[src/rtl/soml_pkg.sv]
// Shared types and helpers for the SOML decoder datapath: FSM states, width
// arithmetic and the result saturation/wrap conversion used by several blocks.
package soml_pkg;

  typedef enum logic {IDLE = 1'b0, ACC = 1'b1} state_t;

  // Conversion operates at a fixed wide width so one function serves all callers.
  localparam int CONV_W = 64;

  function automatic int clog2(input int v);
    int r;
    int x;
    r = 0;
    x = v - 1;
    while (x > 0) begin
      r++;
      x = x >> 1;
    end
    return r;
  endfunction

  function automatic int len_w(input int max_len);
    return clog2(max_len + 1);
  endfunction

  function automatic int acc_w(input int data_w, input int max_len);
    return data_w + clog2(max_len);
  endfunction

  // Returns {ovf, value}; value is x clamped (sat=1) or reduced to its low out_w
  // bits and sign-extended back (sat=0).
  function automatic logic [CONV_W:0] sat_wrap(input logic signed [CONV_W-1:0] x,
                                                input int out_w, input logic sat);
    logic signed [CONV_W-1:0] hi;
    logic signed [CONV_W-1:0] lo;
    logic signed [CONV_W-1:0] w;
    hi = (64'sd1 <<< (out_w - 1)) - 64'sd1;
    lo = -(64'sd1 <<< (out_w - 1));
    if (sat) begin
      if (x > hi) return {1'b1, hi};
      if (x < lo) return {1'b1, lo};
      return {1'b0, x};
    end
    w = (x <<< (CONV_W - out_w)) >>> (CONV_W - out_w);
    return {(w != x), w};
  endfunction

endpackage

[src/rtl/soml_accum_lane.sv]
// One accumulation lane: full-width signed accumulator plus conversion of the
// running sum (including the sample presented this cycle) to the result width.
module soml_accum_lane import soml_pkg::*; #(
  parameter int DATA_W = 16,
  parameter int ACC_W  = 20,
  parameter int OUT_W  = 20,
  parameter int SAT    = 1
) (
  input  logic                     clk,
  input  logic                     rst,
  input  logic                     clr,
  input  logic                     add,
  input  logic signed [DATA_W-1:0] sdi,
  output logic signed [OUT_W-1:0]  res,
  output logic                     ovf
);

  logic signed [ACC_W-1:0] acc_p0;
  logic signed [ACC_W-1:0] sum;
  logic [CONV_W:0]         conv;
  logic                    unused_conv;

  assign sum = acc_p0 + {{(ACC_W-DATA_W){sdi[DATA_W-1]}}, sdi};

  // Stage p0: accumulator
  always_ff @(posedge clk or posedge rst) begin
    if (rst)      acc_p0 <= '0;
    else if (clr) acc_p0 <= '0;
    else if (add) acc_p0 <= sum;
  end

  assign conv        = sat_wrap({{(CONV_W-ACC_W){sum[ACC_W-1]}}, sum}, OUT_W, SAT != 0);
  assign res         = conv[OUT_W-1:0];
  assign ovf         = conv[CONV_W];
  assign unused_conv = ^conv[CONV_W-1:OUT_W];

endmodule

[src/rtl/soml_accum.sv]
// Multi-lane signed sample accumulator: counts a programmable number of valid
// sample sets after start, then publishes per-lane results with an out_valid pulse.
module soml_accum import soml_pkg::*; #(
  parameter int DATA_W  = 16,
  parameter int LANES   = 4,
  parameter int MAX_LEN = 16,
  parameter int OUT_W   = 20,
  parameter int SAT     = 1,
  localparam int LEN_W  = len_w(MAX_LEN),
  localparam int ACC_W  = acc_w(DATA_W, MAX_LEN)
) (
  input  logic                    clk,
  input  logic                    rst,
  input  logic                    start,
  input  logic [LEN_W-1:0]        len,
  input  logic                    in_valid,
  input  logic [LANES*DATA_W-1:0] sdi,
  output logic                    in_ready,
  output logic [LANES*OUT_W-1:0]  out,
  output logic [LANES-1:0]        ovf,
  output logic                    out_valid,
  output logic                    len_err
);

  state_t                 state;
  state_t                 state_nxt;
  logic [LEN_W-1:0]       cnt;
  logic                   len_ok;
  logic                   load;
  logic                   accept;
  logic                   last;
  logic [LANES*OUT_W-1:0] res;
  logic [LANES-1:0]       res_ovf;

  assign len_ok = (len != '0) && (len <= LEN_W'(MAX_LEN));
  assign load   = start && len_ok;
  // A start always wins over a sample presented in the same cycle.
  assign accept = (state == ACC) && in_valid && !start;
  assign last   = accept && (cnt == LEN_W'(1));

  always_ff @(posedge clk or posedge rst) begin
    if (rst) state <= IDLE;
    else     state <= state_nxt;
  end

  always_comb begin
    state_nxt = state;
    if (start)     state_nxt = len_ok ? ACC : IDLE;
    else if (last) state_nxt = IDLE;
  end

  always_comb begin
    in_ready = (state == ACC);
  end

  // Stage p1: count and published results
  always_ff @(posedge clk or posedge rst) begin
    if (rst) begin
      cnt       <= '0;
      out_valid <= 1'b0;
      len_err   <= 1'b0;
      out       <= '0;
      ovf       <= '0;
    end else begin
      out_valid <= last;
      len_err   <= start && !len_ok;
      if (load)        cnt <= len;
      else if (accept) cnt <= cnt - LEN_W'(1);
      if (last) begin
        out <= res;
        ovf <= res_ovf;
      end
    end
  end

  for (genvar i = 0; i < LANES; i++) begin : g_lane
    soml_accum_lane #(
      .DATA_W (DATA_W),
      .ACC_W  (ACC_W),
      .OUT_W  (OUT_W),
      .SAT    (SAT)
    ) u_lane (
      .clk (clk),
      .rst (rst),
      .clr (load),
      .add (accept),
      .sdi (sdi[i*DATA_W +: DATA_W]),
      .res (res[i*OUT_W +: OUT_W]),
      .ovf (res_ovf[i])
    );
  end

endmodule

[config.mk]
export PLATFORM = ihp-sg13g2
export DESIGN_NAME = soml_accum
export DESIGN_NICKNAME = d
export VERILOG_FILES = /design/src/rtl/soml_pkg.sv /design/src/rtl/soml_accum_lane.sv /design/src/rtl/soml_accum.sv
export SDC_FILE = /design/constraint.sdc
export NUM_CORES = 1
export LEC_CHECK = 0
export ABC_CLOCK_PERIOD_IN_PS = 7800
export BUFFER_PORTS_ARGS = -buffer_cell sg13g2_buf_2
export CORE_MARGIN = 20
export CORE_UTILIZATION = 50
export CTS_CLUSTER_DIAMETER = 150
export DETAILED_ROUTE_END_ITERATION = 16
export PLACE_DENSITY_LB_ADDON = 0.1
export RECOVER_POWER = 25
export SYNTH_ARGS = -nofsm -noshare
export SYNTH_HDL_FRONTEND = slang
export SYNTH_SLANG_ARGS = --single-unit
[constraint.sdc]
create_clock -name clk -period 7.8 [get_ports clk]
set_clock_uncertainty 0.1 [all_clocks]
set_input_delay 0.78 -clock clk [delete_from_list [all_inputs] [get_ports clk]]
set_output_delay 0.78 -clock clk [all_outputs]
set_load 0.02 [all_outputs]
==> results.toml <==
[status]
status = "complete, but fails checks"
violations = "fanout limit"

[power_and_ir_drop]
p_per_area_nw_per_um2 = 140
peakVddDrop_mv = 2.78
p_leak_nw = 1100
pwr-share-seq_pct = 50.4
clockPowerShare_pct = 29.2
p_int_w = 0.00232
p_comb_share_pct = 20.3
p_sw_share_pct = 24.7
power.net_switching_w = 0.000763

[cts]
cts_tree = "done"
cts_buffers = 49
cts_sinks = 168
root_buffer = "buf_8"
postCtsSetupBuffers = 0
cts_hold_buf = 0
clk_path_buf_depth = 3
cts_max_level = 5
clk_latency_ns = 0.37
cts.repair.resized = 0
cts.clk_slew.worst_paths_ns = 0.02

[sta]
max_freq_mhz = 367
hold_violations = 0
tightest_slew_ns = 0.405
rsz0062_at_grt = "false"
min_period_ns = 2.73
final_max_slew_viol_count = 0
drv_fanout = 1
tns_ns = 0
holdWs_ns = 0.178
period_share_pct = 35.0
maxSlewHeadroom_pct = 83.9
setup_viol = 0

[detailed_routing]
first_pass_iters = 4
drtAntennaViolNets = 0
drt_wl_total_um = 37700
vias = 9297
metal2_length_um = 19900
route.metal3.wl_um = 17100
dr.first_iter.drc_count = 463
viasPerCell = 6.13
wl_metal4_um = 736
post_drt_wl_per_cell_um = 24.9
drc = 0

[worst_setup_path]
cpPeakStageDelay_ns = 0.34
critPathRequiredTime_ns = 7.95
critPathSlowestCell = "a221oi_1"
crit_type = "input port to flip-flop"
worstPathCellList = "buf_2 > nand3_1 > and3_1 > a221oi_1 > a221oi_1 > a221oi_1 > nand3b_1 > a221oi_1 > nor3_1 > and4_1 > mux2_1 > and2_1 > mux2_1"
cp_max_fo = 5
timing.critical_path.mode_cell = "a221oi_1"
crit_family = "simple AND/OR/NAND/NOR gates"
start_kind = "input port"
crit_path_end_kind = "flip-flop"
cp_num_buf_inv = 1
crit_arrival_ns = 2.88

[floorplan]
num_io_pins = 160
tap_cells = 0
dieArea_um2 = 55900
num_rows = 51
start_util_pct = 51.1
die_w_um = 236
core-area_um2 = 37800
die_h_um = 236

[yosys]
synthesis.instances = 1320
syn_area_um2 = 19300
synth.distinct_cells = 30
yosysMostFrequentCell = "o21ai_1"
synth_seq_area_share_pct = 42.7
synth_ff_type = "dfrbpq_1"
avgSynthCellArea_um2 = 14.6
yosysTopAreaCellShare_pct = 42.7
synthTopCellsByArea = "dfrbpq_1 43%, o21ai_1 9.0%, xnor2_1 7.4%"
synth-seq-cells = 168
synthTopCellsByCount = "192 x o21ai_1, 168 x dfrbpq_1, 158 x nand2_1"
synth_top_area_cell = "dfrbpq_1"
yosysWarningCount = 1

[global_routing]
grt_max_degree = 17
grt.overflow.total = 0
grt_pass1_wl_um = 59400
first_global_vias = 9424
track_usage_pct = 8.89
grt_antenna_before_repair = 0

[place]
dp_hpwl_um = 29400
portBuffers = 155
gp_congestion = 0.518

[layout]
area_growth_pct = 14.4
layout.nets = 1583
drive_gt1_share_pct = 11.8
antenna_cells = 0

[min_path]
hold_path.class = "flip-flop to flip-flop"

[run]
max_cap_violations = 0
-- cell families after synthesis --
group,after synthesis,share of synthesized area (%)
buffers and inverters,179,6.24
other,1,0.0376
AND/OR/NAND/NOR,463,20.3
multiplexers,20,1.88
flip-flops,168,42.7
XOR/XNOR,142,10.7
AO/OA/AOI/OAI,347,18.1
-- registers in the layout (all words and copies together), names as in the netlist --
| register | count |
|---|---|
| len_err | 1 |
| out_valid | 1 |
| in_ready | 1 |
| g_lane.u_lane.acc_p0 | 80 |
| out | 80 |
| cnt | 5 |
-- worst paths after layout --
kind | slack (ns) | cells past startpoint | end | from
max in group asynchronous | 5.32 | 9 | g_lane[2].u_lane.acc_p0[8]$_DFFE_PP0P_ | rst
max reg2reg | 5.32 | 12 | g_lane[3].u_lane.acc_p0[19]$_DFFE_PP0P_ | g_lane[3].u_lane.acc_p0[0]$_DFFE_PP0P_
min | 0.18 | 2 | out[46]$_DFFE_PP0P_ | out[46]$_DFFE_PP0P_
min in group asynchronous | 0.66 | 2 | g_lane[1].u_lane.acc_p0[4]$_DFFE_PP0P_ | rst
max | 5.07 | 13 | g_lane[3].u_lane.acc_p0[19]$_DFFE_PP0P_ | sdi[48]
min reg2reg | 0.18 | 2 | out[46]$_DFFE_PP0P_ | out[46]$_DFFE_PP0P_
-- layer usage --
metal | part of all wire, % | GRT usage [%]
Metal2 | 53 | 21.7
Metal4 | 2.0 | 0.0550
Metal5 | 0 | 0
Metal3 | 45 | 14.6
-- power groups by stage --
stage	clock network (W)	logic, W	registers [W]
after CTS	0.000913	0.000644	0.00156
final	0.000902	0.000627	0.00156
after floorplan	0	0.000385	0.00161
after global routing	0.000955	0.000701	0.00158
after global placement	0	0.000630	0.00157
after detailed placement	0	0.000641	0.00157
-- cell type report --
cell class | instances | area (um^2)
Clock inverter | 8 | 43.5
Fill cell | 2091 | 15700
Clock buffer | 49 | 1500
Inverter | 62 | 337
Sequential cell | 168 | 8230
Timing Repair Buffer | 253 | 2070
Tie cell | 4 | 29.0
Multi-Input combinational cell | 972 | 9850
-- placed cells by master, fill, tap and decap left out --
cell type  Yosys  routed
o21ai_1      192     192
dfrbpq_1     168     168
nand2_1      158     158
buf_2          0     128
buf_1        116     125
xnor2_1       98      98
nor2_1        92      92
inv_1         62      70
a21o_1        50      50
a21oi_1       45      45
xor2_1        44      44
a22oi_1       43      43
nor3_1        42      42
and2_1        41      41
nand3_1       36      36
buf_8          1      33
mux2_1        20      20
or2_1         18      18
a221oi_1      17      17
or3_1         16      16
buf_16         0      16
nand2b_1      13      13
nor4_1        10      10
nand4_1        9       9
nor2b_1        8       8
and3_1         7       7
nand3b_1       6       6
tielo          1       4
or4_1          3       3
and4_1         2       2
nor3_2         1       1
nor2_2         1       1
-- tightest hold or removal path, stage by stage, from the launching register on --
cell and delay, ns:
dfrbpq_1 0.17, nand2_1 0.03, o21ai_1 0.04
-- stage by stage --
| stage | instances | utilization, % | total power (W) | area [um^2] | setup slack (ns) |
|---|---|---|---|---|---|
| 2_1_floorplan | 1323 | - | 0.00199 | 19300 | 3.86 |
| 3_3_place_gp | 1459 | 54.5 | 0.00220 | 20600 | 4.79 |
| 3_5_place_dp | 1459 | 54.5 | 0.00221 | 20600 | 4.72 |
| 4_1_cts | 1516 | 58.6 | 0.00312 | 22100 | 5.12 |
| 5_1_grt | 1516 | 58.4 | 0.00323 | 22100 | 4.98 |
| 6_report | 1516 | 58.4 | 0.00308 | 22100 | 5.07 |
Power figures use the tool's default switching activity.
